This design was run with a modified .lib file in place of the original IHP SG13G2 PDK's. Gate delays, capacitances and power were changed (see the excerpt below), so these are not the results of the original IHP SG13G2. The PDK's .lef, .gds and wire RC files are unchanged.

File: config.mk
export PLATFORM = ihp-sg13g2
export DESIGN_NAME = vga_fifo_sc
export DESIGN_NICKNAME = d
export VERILOG_FILES = /design/src/rtl/vga_fifo_pkg.sv /design/src/rtl/generic_dpram.sv /design/src/rtl/vga_fifo_sc.sv
export SDC_FILE = /design/constraint.sdc
export NUM_CORES = 2
export LEC_CHECK = 0
export ABC_CLOCK_PERIOD_IN_PS = 5200
export BUFFER_PORTS_ARGS = -buffer_cell sg13g2_buf_4
export CAP_MARGIN = 15
export CORE_MARGIN = 18
export CORE_UTILIZATION = 34
export CTS_BUF_LIST = sg13g2_buf_8
export DETAILED_ROUTE_END_ITERATION = 10
export GPL_ROUTABILITY_DRIVEN = 0
export GPL_TIMING_DRIVEN = 0
export LIB_FILES = /design/modified/sg13g2_stdcell_typ_1p20V_25C.lib
export PLACE_DENSITY = 0.47
export SYNTH_ARGS = -nofsm -noshare
export SYNTH_HDL_FRONTEND = slang
export SYNTH_HIERARCHICAL = 1
export SYNTH_SLANG_ARGS = --single-unit
File: constraint.sdc
create_clock -name clk -period 5.2 [get_ports clk]
set_clock_uncertainty 0.05 [all_clocks]
set_input_delay 0.78 -clock clk [delete_from_list [all_inputs] [get_ports clk]]
set_output_delay 0.78 -clock clk [all_outputs]
set_load 0.01 [all_outputs]
File: src/rtl/vga_fifo_pkg.sv
// Shared constants for the VGA scan-line FIFOs: depth derivation and default thresholds.
package vga_fifo_pkg;

   localparam int AE_LVL_DEF = 4;
   localparam int AF_MARGIN  = 4;

   function automatic int fifo_depth(input int awidth);
      return 1 << awidth;
   endfunction

endpackage

File: src/rtl/generic_dpram.sv
// Simple dual-port RAM: synchronous write port, registered read port, no reset on contents.
module generic_dpram #(
   parameter int AW = 7,
   parameter int DW = 16
) (
   input  logic          rclk,
   input  logic          rce,
   input  logic [AW-1:0] raddr,
   output logic [DW-1:0] q,
   input  logic          wclk,
   input  logic          we,
   input  logic [AW-1:0] waddr,
   input  logic [DW-1:0] d
);

   logic [DW-1:0] mem [2**AW];

   always_ff @(posedge wclk) begin
      if (we) mem[waddr] <= d;
   end

   always_ff @(posedge rclk) begin
      if (rce) q <= mem[raddr];
   end

endmodule

File: src/rtl/vga_fifo_sc.sv
// Single-clock FIFO with fill count and registered status flags.
// Optional sticky overflow/underflow outputs are enabled by defining VGA_FIFO_ERR_EN.
module vga_fifo_sc
   import vga_fifo_pkg::*;
#(
   parameter int AWIDTH = 7,
   parameter int DWIDTH = 16,
   parameter int AE_LVL = AE_LVL_DEF,
   parameter int AF_LVL = fifo_depth(AWIDTH) - AF_MARGIN
) (
   input  logic              clk,
   input  logic              arst,
   input  logic              sclr,
   input  logic              wreq,
   input  logic [DWIDTH-1:0] d,
   input  logic              rreq,
   output logic [DWIDTH-1:0] q,
   output logic [AWIDTH:0]   nword,
   output logic              empty,
   output logic              full,
   output logic              aempty,
   output logic              afull
`ifdef VGA_FIFO_ERR_EN
   ,
   output logic              ovf,
   output logic              udf
`endif
);

   localparam int DEPTH = fifo_depth(AWIDTH);

   typedef logic [AWIDTH:0] ptr_t;

   localparam ptr_t DEPTH_C = ptr_t'(DEPTH);
   localparam ptr_t ONE     = ptr_t'(1);

   ptr_t              wptr, rptr, nword_nxt;
   logic              wr_acc, rd_acc;
   logic              rd_vld_p1;
   logic [DWIDTH-1:0] ram_q, q_hold;

   assign wr_acc = wreq & ~full  & ~sclr;
   assign rd_acc = rreq & ~empty & ~sclr;

   always_comb begin
      nword_nxt = nword;
      if (sclr)                 nword_nxt = '0;
      else if (wr_acc & ~rd_acc) nword_nxt = nword + ONE;
      else if (rd_acc & ~wr_acc) nword_nxt = nword - ONE;
   end

   // Stage p0: pointers, count and flags all derive from nword_nxt, so they move together
   always_ff @(posedge clk or posedge arst) begin
      if (arst) begin
         wptr   <= '0;
         rptr   <= '0;
         nword  <= '0;
         empty  <= 1'b1;
         aempty <= 1'b1;
         full   <= 1'b0;
         afull  <= 1'b0;
      end else begin
         if (sclr) begin
            wptr <= '0;
            rptr <= '0;
         end else begin
            if (wr_acc) wptr <= wptr + ONE;
            if (rd_acc) rptr <= rptr + ONE;
         end
         nword  <= nword_nxt;
         empty  <= (nword_nxt == '0);
         full   <= (nword_nxt == DEPTH_C);
         aempty <= (int'(nword_nxt) <= AE_LVL);
         afull  <= (int'(nword_nxt) >= AF_LVL);
      end
   end

   // Stage p1: RAM output is valid only the cycle after an accepted read; otherwise q holds
   always_ff @(posedge clk or posedge arst) begin
      if (arst) rd_vld_p1 <= 1'b0;
      else      rd_vld_p1 <= rd_acc;
   end

   always_ff @(posedge clk) begin
      if (rd_vld_p1) q_hold <= ram_q;
   end

   assign q = rd_vld_p1 ? ram_q : q_hold;

`ifdef VGA_FIFO_ERR_EN
   always_ff @(posedge clk or posedge arst) begin
      if (arst) begin
         ovf <= 1'b0;
         udf <= 1'b0;
      end else if (sclr) begin
         ovf <= 1'b0;
         udf <= 1'b0;
      end else begin
         if (wreq & full)  ovf <= 1'b1;
         if (rreq & empty) udf <= 1'b1;
      end
   end
`endif

   generic_dpram #(
      .AW(AWIDTH),
      .DW(DWIDTH)
   ) u_ram (
      .rclk  (clk),
      .rce   (1'b1),
      .raddr (rptr[AWIDTH-1:0]),
      .q     (ram_q),
      .wclk  (clk),
      .we    (wr_acc),
      .waddr (wptr[AWIDTH-1:0]),
      .d     (d)
   );

endmodule

File: ihp-sg13g2_excerpts/config.mk
# From ihp-sg13g2/config.mk (excerpt)
# The design's config.mk overrides what is set with ?=.
export DONT_USE_CELLS += \
sg13g2_lgcp_1 \
sg13g2_sighold \
sg13g2_slgcp_1 \
sg13g2_dfrbp_2
export IO_PLACER_V ?= Metal2
export IO_PLACER_H ?= Metal3
export MIN_ROUTING_LAYER    ?= Metal2
export MAX_ROUTING_LAYER    ?= Metal5
File: ihp-sg13g2_excerpts/tech.lef
# From ihp-sg13g2/lef/sg13g2_tech.lef (excerpt)
LAYER Metal1
  TYPE ROUTING ;
  DIRECTION HORIZONTAL ;
  PITCH 0.42 ;
  WIDTH 0.16 ;
END Metal1
LAYER Metal2
  TYPE ROUTING ;
  DIRECTION VERTICAL ;
  PITCH 0.48 ;
  WIDTH 0.20 ;
END Metal2
LAYER Metal3
  TYPE ROUTING ;
  DIRECTION HORIZONTAL ;
  PITCH 0.42 ;
  WIDTH 0.20 ;
END Metal3
LAYER Metal4
  TYPE ROUTING ;
  DIRECTION VERTICAL ;
  PITCH 0.48 ;
  WIDTH 0.20 ;
END Metal4
LAYER Metal5
  TYPE ROUTING ;
  DIRECTION HORIZONTAL ;
  PITCH 0.42 ;
  WIDTH 0.20 ;
END Metal5
# From ihp-sg13g2/lef/sg13g2_stdcell.lef (excerpt)
SITE CoreSite
  CLASS CORE ;
  SIZE 0.48 BY 3.78 ;
END CoreSite
File: ihp-sg13g2_excerpts/setRC.tcl
# From ihp-sg13g2/setRC.tcl (excerpt)
# Resistance in kohm and capacitance in pF, per um of wire. Final timing uses extracted values instead.
set_layer_rc -layer Metal2 -resistance 2.53519E-03 -capacitance 1.69121E-04
set_layer_rc -layer Metal3 -resistance 1.54329E-03 -capacitance 1.82832E-04
set_layer_rc -layer Metal4 -resistance 6.31424E-04 -capacitance 1.66454E-04
set_layer_rc -layer Metal5 -resistance 6.84051E-04 -capacitance 8.57431E-05
set_wire_rc -signal -resistance 2.07259E-03 -capacitance 1.73072E-04
set_wire_rc -clock -resistance 2.48603E-03 -capacitance 1.44812E-04
File: ihp-sg13g2_excerpts/modified/cells.lib
/* Modified .lib (not the original IHP SG13G2 values) */
/* Excerpt of the modified library that the flow read. It holds, for a selection of cell families,
   the type with the most instances after synthesis. Some cells of the worst setup path after
   synthesis are included. Some of that path's arcs have their delay table, with only the index
   points near the path's slews and loads. Of an arc's conditions, only those that set its delay on
   the path are kept. The other tables are samples, cut to their first index points. Everything else
   is left out. */
/* /design/modified/sg13g2_stdcell_typ_1p20V_25C.lib (modified) */
library (sg13g2_stdcell_typ_1p20V_25C) {
  delay_model : table_lookup;
  capacitive_load_unit (1,pf);
  leakage_power_unit : "1pW";
  time_unit : "1ns";
  voltage_unit : "1V";
  input_threshold_pct_fall : 50;
  input_threshold_pct_rise : 50;
  nom_voltage : 1.2;
  output_threshold_pct_fall : 50;
  output_threshold_pct_rise : 50;
  slew_lower_threshold_pct_fall : 20;
  slew_lower_threshold_pct_rise : 20;
  slew_upper_threshold_pct_fall : 80;
  slew_upper_threshold_pct_rise : 80;
  power_lut_template (POWER_7x7ds1) {
    variable_1 : input_transition_time;
    variable_2 : total_output_net_capacitance;
  }
  lu_table_template (TIMING_DELAY_7x7ds1) {
    variable_1 : input_net_transition;
    variable_2 : total_output_net_capacitance;
  }
  power_lut_template (passive_POWER_7x1ds1) {
    variable_1 : input_transition_time;
  }
  cell (sg13g2_a22oi_1) {
    area : 10.8486;
    cell_leakage_power : 188.856;
    pin (Y) {
      direction : "output";
      function : "!((A1*A2)+(B1*B2))";
      timing () {
        related_pin : "A1";
        timing_sense : negative_unate;
        timing_type : combinational;
        cell_rise (TIMING_DELAY_7x7ds1) {
          index_1 ("0.0186, 0.0966");
          index_2 ("0.001, 0.0234");
          values ( \
            "0.10058, 0.345123", \
            "0.152572, 0.407072" \
          );
        }
      }
    }
    pin (A1) {
      direction : "input";
      capacitance : 0.0033519;
      rise_capacitance : 0.00332702;
      fall_capacitance : 0.00337678;
    }
    pin (A2) {
      direction : "input";
      capacitance : 0.00334335;
      rise_capacitance : 0.00339882;
      fall_capacitance : 0.00328788;
    }
    pin (B1) {
      direction : "input";
      capacitance : 0.0032809;
      rise_capacitance : 0.00342905;
      fall_capacitance : 0.00313276;
    }
    pin (B2) {
      direction : "input";
      capacitance : 0.00325662;
      rise_capacitance : 0.00332509;
      fall_capacitance : 0.00318816;
    }
  }
  cell (sg13g2_and2_1) {
    area : 9.072;
    cell_leakage_power : 125.225;
    pin (X) {
      direction : "output";
      function : "(A*B)";
      timing () {
        related_pin : "A";
        timing_sense : positive_unate;
        timing_type : combinational;
        cell_rise (TIMING_DELAY_7x7ds1) {
          index_1 ("0.0186, 0.0966");
          index_2 ("0.001, 0.0234, 0.039");
          values ( \
            "0.08022, 0.163449, 0.21633", \
            "0.11917, 0.203576, 0.256365" \
          );
        }
      }
    }
    pin (A) {
      direction : "input";
      capacitance : 0.00279682;
      rise_capacitance : 0.00279881;
      fall_capacitance : 0.00279481;
    }
    pin (B) {
      direction : "input";
      capacitance : 0.00278973;
      rise_capacitance : 0.00284845;
      fall_capacitance : 0.00273101;
    }
  }
  cell (sg13g2_buf_1) {
    area : 7.2576;
    cell_leakage_power : 123.555;
    pin (X) {
      direction : "output";
      function : "A";
      internal_power () {
        related_pin : "A";
        rise_power (POWER_7x7ds1) {
          index_1 ("0.0186, 0.0966, 0.174");
          index_2 ("0.001, 0.0234, 0.039");
          values ( \
            "0.00834305, 0.00894165, 0.00892628", \
            "0.00794685, 0.0084375, 0.00854963", \
            "0.00800232, 0.00836225, 0.00837484" \
          );
        }
      }
    }
    pin (A) {
      direction : "input";
      capacitance : 0.00294241;
      rise_capacitance : 0.00298055;
      fall_capacitance : 0.00290427;
    }
  }
  cell (sg13g2_buf_8) {
    area : 23.5872;
    pin (X) {
      direction : "output";
      function : "A";
      timing () {
        related_pin : "A";
        timing_sense : positive_unate;
        timing_type : combinational;
        cell_fall (TIMING_DELAY_7x7ds1) {
          index_1 ("0.0186, 0.0966");
          index_2 ("0.001, 0.1872");
          values ( \
            "0.078801, 0.16073", \
            "0.125247, 0.208689" \
          );
        }
      }
    }
    pin (A) {
      direction : "input";
      capacitance : 0.0111355;
      rise_capacitance : 0.0113215;
      fall_capacitance : 0.0109495;
    }
  }
  cell (sg13g2_dfrbpq_1) {
    area : 48.9888;
    cell_leakage_power : 576.883;
    pin (Q) {
      direction : "output";
      function : "IQ";
      timing () {
        related_pin : "CLK";
        timing_sense : non_unate;
        timing_type : rising_edge;
        cell_rise (TIMING_DELAY_7x7ds1) {
          index_1 ("0.0186, 0.0966, 0.174");
          index_2 ("0.001, 0.0234");
          values ( \
            "0.209458, 0.296885", \
            "0.259803, 0.348001", \
            "0.2942, 0.382235" \
          );
        }
      }
    }
    pin (CLK) {
      direction : "input";
      capacitance : 0.00318513;
      rise_capacitance : 0.00341475;
      fall_capacitance : 0.00291724;
      internal_power () {
        rise_power (passive_POWER_7x1ds1) {
          index_1 ("0.0186, 0.0966, 0.174");
          values ( \
            "0.013919, 0.0134322, 0.0134655" \
          );
        }
      }
    }
    pin (D) {
      direction : "input";
      capacitance : 0.00163256;
      rise_capacitance : 0.00162096;
      fall_capacitance : 0.00164418;
    }
    pin (RESET_B) {
      direction : "input";
      capacitance : 0.00584966;
      rise_capacitance : 0.00586108;
      fall_capacitance : 0.00584014;
    }
    ff (IQ,IQN) {
      clear : "RESET_B'";
      clocked_on : "CLK";
      next_state : "D";
    }
  }
  cell (sg13g2_inv_1) {
    area : 5.4432;
    cell_leakage_power : 46.6224;
    pin (Y) {
      direction : "output";
      function : "!(A)";
      timing () {
        related_pin : "A";
        timing_sense : negative_unate;
        timing_type : combinational;
        cell_rise (TIMING_DELAY_7x7ds1) {
          index_1 ("0.0186, 0.0966");
          index_2 ("0.001, 0.0234, 0.039");
          values ( \
            "0.0296132, 0.122252, 0.184517", \
            "0.0573601, 0.183426, 0.248172" \
          );
        }
      }
    }
    pin (A) {
      direction : "input";
      capacitance : 0.0040431;
      rise_capacitance : 0.00411607;
      fall_capacitance : 0.00397015;
    }
  }
  cell (sg13g2_mux2_1) {
    area : 18.144;
    cell_leakage_power : 209.388;
    pin (X) {
      direction : "output";
      function : "(!S*A0)+(S*A1)";
      timing () {
        related_pin : "S";
        timing_sense : negative_unate;
        timing_type : combinational;
        when : "(A0 * !A1)";
        cell_fall (TIMING_DELAY_7x7ds1) {
          index_1 ("0.0186, 0.0966, 0.174");
          index_2 ("0.001, 0.0234");
          values ( \
            "0.277214, 0.409368", \
            "0.343984, 0.475994", \
            "0.386532, 0.518306" \
          );
        }
      }
      internal_power () {
        related_pin : "S";
        rise_power (POWER_7x7ds1) {
          index_1 ("0.0186, 0.0966, 0.174");
          index_2 ("0.001, 0.0234");
          values ( \
            "0.008986, 0.0093628", \
            "0.00889558, 0.00925326", \
            "0.00886469, 0.00915228" \
          );
        }
      }
    }
    pin (A0) {
      direction : "input";
      capacitance : 0.00350349;
      rise_capacitance : 0.00355699;
      fall_capacitance : 0.00344998;
    }
    pin (A1) {
      direction : "input";
      capacitance : 0.00363461;
      rise_capacitance : 0.00368789;
      fall_capacitance : 0.00358132;
    }
    pin (S) {
      direction : "input";
      capacitance : 0.00636339;
      rise_capacitance : 0.0064217;
      fall_capacitance : 0.00630508;
    }
  }
  cell (sg13g2_nand2_1) {
    area : 7.2576;
    cell_leakage_power : 80.4331;
    pin (Y) {
      direction : "output";
      function : "!(A*B)";
    }
    pin (A) {
      direction : "input";
      capacitance : 0.00441547;
      rise_capacitance : 0.00447929;
      fall_capacitance : 0.00435166;
    }
    pin (B) {
      direction : "input";
      capacitance : 0.00455652;
      rise_capacitance : 0.00473693;
      fall_capacitance : 0.00437611;
    }
  }
  cell (sg13g2_nand3_1) {
    area : 9.072;
    pin (Y) {
      direction : "output";
      function : "!(A*B*C)";
      timing () {
        related_pin : "C";
        timing_sense : negative_unate;
        timing_type : combinational;
        cell_fall (TIMING_DELAY_7x7ds1) {
          index_1 ("0.0186, 0.0966, 0.174");
          index_2 ("0.001, 0.0234");
          values ( \
            "0.0714389, 0.240641", \
            "0.103616, 0.279704", \
            "0.124861, 0.312729" \
          );
        }
      }
    }
    pin (A) {
      direction : "input";
      capacitance : 0.00440605;
      rise_capacitance : 0.00446108;
      fall_capacitance : 0.00435101;
    }
    pin (B) {
      direction : "input";
      capacitance : 0.00460452;
      rise_capacitance : 0.00476581;
      fall_capacitance : 0.00444323;
    }
    pin (C) {
      direction : "input";
      capacitance : 0.00455813;
      rise_capacitance : 0.00474338;
      fall_capacitance : 0.00437288;
    }
  }
  cell (sg13g2_nor2_1) {
    area : 7.2576;
    cell_leakage_power : 107.801;
    pin (Y) {
      direction : "output";
      function : "!(A+B)";
      timing () {
        related_pin : "A";
        timing_sense : negative_unate;
        timing_type : combinational;
        cell_rise (TIMING_DELAY_7x7ds1) {
          index_1 ("0.0186, 0.0966, 0.174");
          index_2 ("0.001, 0.0234");
          values ( \
            "0.0788621, 0.325084", \
            "0.123348, 0.383595", \
            "0.14752, 0.434648" \
          );
        }
      }
    }
    pin (A) {
      direction : "input";
      capacitance : 0.00380085;
      rise_capacitance : 0.00376523;
      fall_capacitance : 0.00383647;
    }
    pin (B) {
      direction : "input";
      capacitance : 0.00364882;
      rise_capacitance : 0.00374096;
      fall_capacitance : 0.00355668;
    }
  }
  cell (sg13g2_o21ai_1) {
    area : 9.072;
    cell_leakage_power : 168.431;
    pin (Y) {
      direction : "output";
      function : "!((A1+A2)*B1)";
      timing () {
        related_pin : "A1";
        timing_sense : negative_unate;
        timing_type : combinational;
        cell_rise (TIMING_DELAY_7x7ds1) {
          index_1 ("0.0186, 0.0966, 0.174");
          index_2 ("0.001, 0.0234");
          values ( \
            "0.078873, 0.26388", \
            "0.112511, 0.302118", \
            "0.134383, 0.334843" \
          );
        }
      }
    }
    pin (A1) {
      direction : "input";
      capacitance : 0.00461902;
      rise_capacitance : 0.00474593;
      fall_capacitance : 0.00449212;
    }
    pin (A2) {
      direction : "input";
      capacitance : 0.00457662;
      rise_capacitance : 0.00483273;
      fall_capacitance : 0.00432051;
    }
    pin (B1) {
      direction : "input";
      capacitance : 0.00439719;
      rise_capacitance : 0.00452048;
      fall_capacitance : 0.00427391;
    }
  }
  cell (sg13g2_or2_1) {
    area : 9.072;
    cell_leakage_power : 74.6817;
    pin (X) {
      direction : "output";
      function : "(A+B)";
      timing () {
        related_pin : "A";
        timing_sense : positive_unate;
        timing_type : combinational;
        cell_rise (TIMING_DELAY_7x7ds1) {
          index_1 ("0.0186, 0.0966, 0.174");
          index_2 ("0.001, 0.0234, 0.039");
          values ( \
            "0.0636944, 0.138245, 0.187325", \
            "0.105689, 0.180832, 0.229971", \
            "0.132772, 0.208896, 0.257989" \
          );
        }
      }
    }
    pin (A) {
      direction : "input";
      capacitance : 0.00325875;
      rise_capacitance : 0.00324628;
      fall_capacitance : 0.00327121;
    }
    pin (B) {
      direction : "input";
      capacitance : 0.0030322;
      rise_capacitance : 0.00310063;
      fall_capacitance : 0.00296376;
    }
  }
  cell (sg13g2_tiehi) {
    area : 7.2576;
    cell_leakage_power : 53.4208;
    pin (L_HI) {
      direction : "output";
      function : "1";
    }
  }
  cell (sg13g2_xor2_1) {
    area : 14.5152;
    cell_leakage_power : 157.094;
    pin (X) {
      direction : "output";
      function : "(A^B)";
      timing () {
        related_pin : "A";
        timing_sense : non_unate;
        timing_type : combinational;
        cell_rise (TIMING_DELAY_7x7ds1) {
          index_1 ("0.0186, 0.0966");
          index_2 ("0.001, 0.0234");
          values ( \
            "0.0910256, 0.295534", \
            "0.135376, 0.346839" \
          );
        }
      }
    }
    pin (A) {
      direction : "input";
      capacitance : 0.00586018;
      rise_capacitance : 0.00592992;
      fall_capacitance : 0.00579042;
    }
    pin (B) {
      direction : "input";
      capacitance : 0.00523832;
      rise_capacitance : 0.00532111;
      fall_capacitance : 0.00515554;
    }
  }
}
Results with the modified .lib:
== The excerpt's cells in the synthesized netlist ==
Cells by type
  mux2_1: count 2183, area of all instances 39608.4 µm²
  dfrbpq_1: count 2107, area of all instances 103219.4 µm²
  buf_1: count 259, area of all instances 1879.7 µm²
  buf_8: count 169, area of all instances 3986.2 µm²
  nor2_1: count 168, area of all instances 1219.3 µm²
  nand2_1: count 132, area of all instances 958.0 µm²
  o21ai_1: count 116, area of all instances 1052.4 µm²
  a22oi_1: count 101, area of all instances 1095.7 µm²
  nand3_1: count 70, area of all instances 635.0 µm²
  and2_1: count 45, area of all instances 408.2 µm²
  inv_1: count 31, area of all instances 168.7 µm²
  xor2_1: count 12, area of all instances 174.2 µm²
  or2_1: count 11, area of all instances 99.8 µm²
  tiehi: count 2, area of all instances 14.5 µm²
  types not in the excerpt (28): count 1168, area of all instances 26943.8 µm²
  all cells: count 6574, area of all instances 181463.4 µm²

== Slew, load and delay along the worst setup path after synthesis ==
OpenSTA, ideal clock, no wires.
Start of the path
  path kind: input port to flip-flop
  input arrival: 0.7800 ns
Arc by arc
  buf_1: arc A to X, edge in and out fall to fall, slew at the input 0.0000 ns, load capacitance 0.0343 pF, arc delay 0.1551 ns
  buf_1: arc A to X, edge in and out fall to fall, slew at the input 0.1401 ns, load capacitance 0.0384 pF, arc delay 0.2346 ns
  nor2_1: arc A to Y, edge in and out fall to rise, slew at the input 0.1566 ns, load capacitance 0.0113 pF, arc delay 0.2716 ns
  buf_8: arc A to X, edge in and out rise to rise, slew at the input 0.2437 ns, load capacitance 0.0238 pF, arc delay 0.1797 ns
  nor2b_1: arc B_N to Y, edge in and out rise to rise, slew at the input 0.0448 ns, load capacitance 0.0035 pF, arc delay 0.1835 ns
  buf_2: arc A to X, edge in and out rise to rise, slew at the input 0.1052 ns, load capacitance 0.0224 pF, arc delay 0.1620 ns
  nand3_1: arc C to Y, edge in and out rise to fall, slew at the input 0.0738 ns, load capacitance 0.0046 pF, arc delay 0.1223 ns
  buf_4: arc A to X, edge in and out fall to fall, slew at the input 0.0857 ns, load capacitance 0.0337 pF, arc delay 0.1470 ns
  buf_8: arc A to X, edge in and out fall to fall, slew at the input 0.0524 ns, load capacitance 0.0384 pF, arc delay 0.1155 ns
  nor2_1: arc A to Y, edge in and out fall to rise, slew at the input 0.0386 ns, load capacitance 0.0050 pF, arc delay 0.1351 ns
  buf_4: arc A to X, edge in and out rise to rise, slew at the input 0.1434 ns, load capacitance 0.0498 pF, arc delay 0.2146 ns
  buf_8: arc A to X, edge in and out rise to rise, slew at the input 0.0865 ns, load capacitance 0.0642 pF, arc delay 0.1423 ns
  mux2_1: arc S to X, edge in and out rise to fall, slew at the input 0.0592 ns, load capacitance 0.0016 pF, arc delay 0.3158 ns
End of the path
  data arrival time: 3.1590 ns
  required time: 4.9676 ns
  slack: 1.8086 ns

Results with the modified .lib:
==> metrics.md <==
| Metric | Value |
|---|---|
| RSZ-0062 raised after global routing | `yes` |
| Synth cell types | `42` |
| DR DRC count | `0` |
| Dpl cells | `just over 9k` |
| Synth top cells by count | `2183 x mux2_1, 2107 x dfrbpq_1, 478 x mux4_1` |
| Slew HR | `43.02%` |
| IO Count | `between 40 and 50` |
| Metal2 Use GR | `34.56%` |
| CTS Hold Bufs | `0` |
| DP HPWL | `approximately 640000 um` |
| Die footprint | `between 500000 and 600000 um^2` |
| Tapcells inserted | `0` |
| Final wirelength | `between 700000 and 800000 um` |
| CTS clk-pin slew, worst paths | `0.05 ns` |
| Period minus WS final | `between 5 and 6 ns` |
| Via count | `68.67k` |
| Sequential area share after synthesis | `between 50% and 60%` |
| Worst VDD drop | `between 6000 and 7000 uV` |
| Avg Cell Area, Syn | `approximately 28 um^2` |
| Max-fanout violation count | `6` |
| Critical path peak fanout | `8` |
| Die Span Y | `approximately 770 um` |
| PortBufs | `31` |
| Post-Synthesis Cells | `around 6.6k` |
| Routed Antenna Nets | `0` |
| Non-Filler Instances | `roughly 9.7k` |
| Tightest Pin Transition | `about 1.4 ns` |
| Yosys Warn Count | `4` |
| GR Overflow Total | `0` |
| Final worst-path cycle share | `102.6%` |
| Max Root-Sink Buffers | `4` |
| Synthesis-stage register bit count | `between 2k and 2.5k` |
| Max Cap Violations | `0` |
| H-tree levels | `6` |
| Status | `complete, but fails checks` |
| F_max | `0.1875 GHz` |
| Clock Sinks | `2107` |
| Pwr/cell area | `219.2 nW/um^2` |
| Net count, final | `9644` |
| GR Util Metal4 | `roughly 2.5%` |
| Largest net degree at the start of global routing | `17` |
| Root Driver | `buf_8` |
| Crit Path Class | `flip-flop to flip-flop` |
| Drt first pass iters | `5` |
| Failing checks | `fanout limit, setup timing` |
| Tot Pwr | `roughly 47 mW` |
| Crit. End Element | `flip-flop` |
| Fin. Hold Viols | `0` |
| Core Box Area | `around 530000 um^2` |
| Min-Delay Path Depth | `2` |
| Starting Density | `between 30 and 40%` |
| R2R depth | `13` |
| CTS Buf Count | `around 330` |
| Die X | `roughly 770 um` |
| Count leader, synth | `mux2_1` |
| Worst EP arrival | `~5.8 ns` |
| Antenna violations before repair | `54` |
| TritonCTS clock tree | `done` |
| Routing usage on Metal3 | `between 20% and 30%` |
| Req. time, crit path | `~5.7 ns` |
| Yosys top cell area share | `a little under three fifths` |
| Wire per inst | `a little over 80 um` |
| Initial DRC Count | `7165` |
| Tot GR Track Use | `between 10% and 20%` |
| Largest area contributor in the netlist | `dfrbpq_1` |
| Setup WS post-layout | `-0.1329 ns` |
| Proportion of layout cells with a drive suffix above 1 | `11.89%` |
| Worst Setup Start Kind | `flip-flop` |
| FP Rows | `about 190` |
| Area Overhead vs Synth | `17.42%` |
| Final setup fails | `2` |
| Max-slew violations | `0` |
| Global-route wire length before repair | `between 900000 and 1000000 um` |
| Worst skew pair latency | `0.83 ns` |
| Top_reg_cell synth | `dfrbpq_1` |
| Leak | `~20000 nW` |
| Global routing's busiest layer | `Metal2` |
| Worst Hold Class | `input pin to flip-flop` |
| Synth area leaders | `dfrbpq_1 57%, mux2_1 22%, mux4_1 10%` |
| Post-Syn Area | `about 180000 um^2` |
| Vias per Instance | `approximately 7.1` |
| Place WS | `-5.218 ns` |
| Vias in the first global route | `slightly below 70k` |
[cells in the final DEF, fill, tap and decap left out, drive strengths merged]
master        n
nor3         23
nand4        41
nor2        174
nor2b        26
a21oi        55
a221oi       52
nand2b       76
and4          4
nand3        70
and2         45
dfrbpq     2107
tiehi      2081
a21o         13
buf        1788
inv          38
antennanp    13
a22oi       101
and3          9
nor4         14
or4           3
o21ai       116
nand3b        4
xnor2        11
nand2       140
mux2       2183
or2          11
xor2         12
mux4        478
or3           4
[flip-flops by register name, summed over array words and instances, names as in the netlist]
name and count:
u_ram/mem 2048, q_hold 16, u_ram/q 16, nword 8, rptr 7, wptr 7
aempty 1, afull 1, empty 1, full 1, rd_vld_p1 1
[through the flow]
stage	util (%)	instance area, um^2	hold WS [ns]	setup TNS (ns)
6_report	40.01	213100	0.2528	-0.2583
5_1_grt	39.99	213000	0.06240	-0.08429
4_1_cts	39.94	212700	0.08455	-0.007903
3_5_place_dp	38.06	202700	0.3902	-160.17
3_3_place_gp	36.99	197000	0.3826	-0.03963
2_1_floorplan	-	196600	0.3530	0
[worst max-delay path: stages (launching register included)]
cell      delay, ns
dfrbpq_2       0.32
buf_8          0.16
buf_8          0.14
buf_4          0.27
buf_8          0.20
buf_2          0.24
buf_8          0.24
buf_4          0.23
buf_2          0.51
nor2_2         0.58
a22oi_1        0.89
nand4_1        0.52
a221oi_1       0.42
nor3_1         0.22
[power breakdown]
part / internal (mW) / switching, mW
clock network: 8.04 / 5.34
registers: 28.1 / 0.210
logic: 1.96 / 3.04
[area by class of cell]
type                       instances  area (um^2)
buffer                           763        11030
sequential                      2107       103200
tie                             2081        15100
fill                           31130       319500
clock buffer                     390         9199
clock inverter                     1        7.258
antenna                           13        70.76
multi-input combinational       3665        67380
inverter                          37        219.5
timing repair buffer             635         6848
[cell families after synthesis]
| family | synth area share, % |
|---|---|
| compound gates | 1.972 |
| xor+xnor | 0.1840 |
| buf+inv | 6.013 |
| flops | 56.88 |
| mux | 31.86 |
| other cells | 0.007999 |
| simple gates | 3.078 |
[per-layer routing]
metal | share of wire [%] | vias up | wire [um]
Metal1 | - | 30375 | -
Metal2 | 43 | 34542 | 337400
Metal4 | 7.6 | 311 | 59680
Metal3 | 48 | 3441 | 375300
Metal5 | 1.4 | - | 10950
[what timing repair did]
item / 4_1_cts / 5_1_grt
pin swaps: 33 / 18
gates resized for setup: 199 / 31
setup buffers: 12 / 4
cloned: 0 / 0
setup endpoints to repair: 16 / 14
[final timing paths]
kind                               endpoint        startpoint  slack, ns
min in group asynchronous          nword[2]              arst       0.45
setup reg to reg                 u_ram/q[5]           rptr[3]      -0.13
hold / removal                      rptr[2]              sclr       0.25
hold reg to reg            u_ram/mem[86][4]  u_ram/mem[86][4]       0.42
setup / recovery                 u_ram/q[5]           rptr[3]      -0.13
max in group asynchronous           wptr[4]              arst       4.06
No activity file was read; power rests on OpenSTA's default activity.
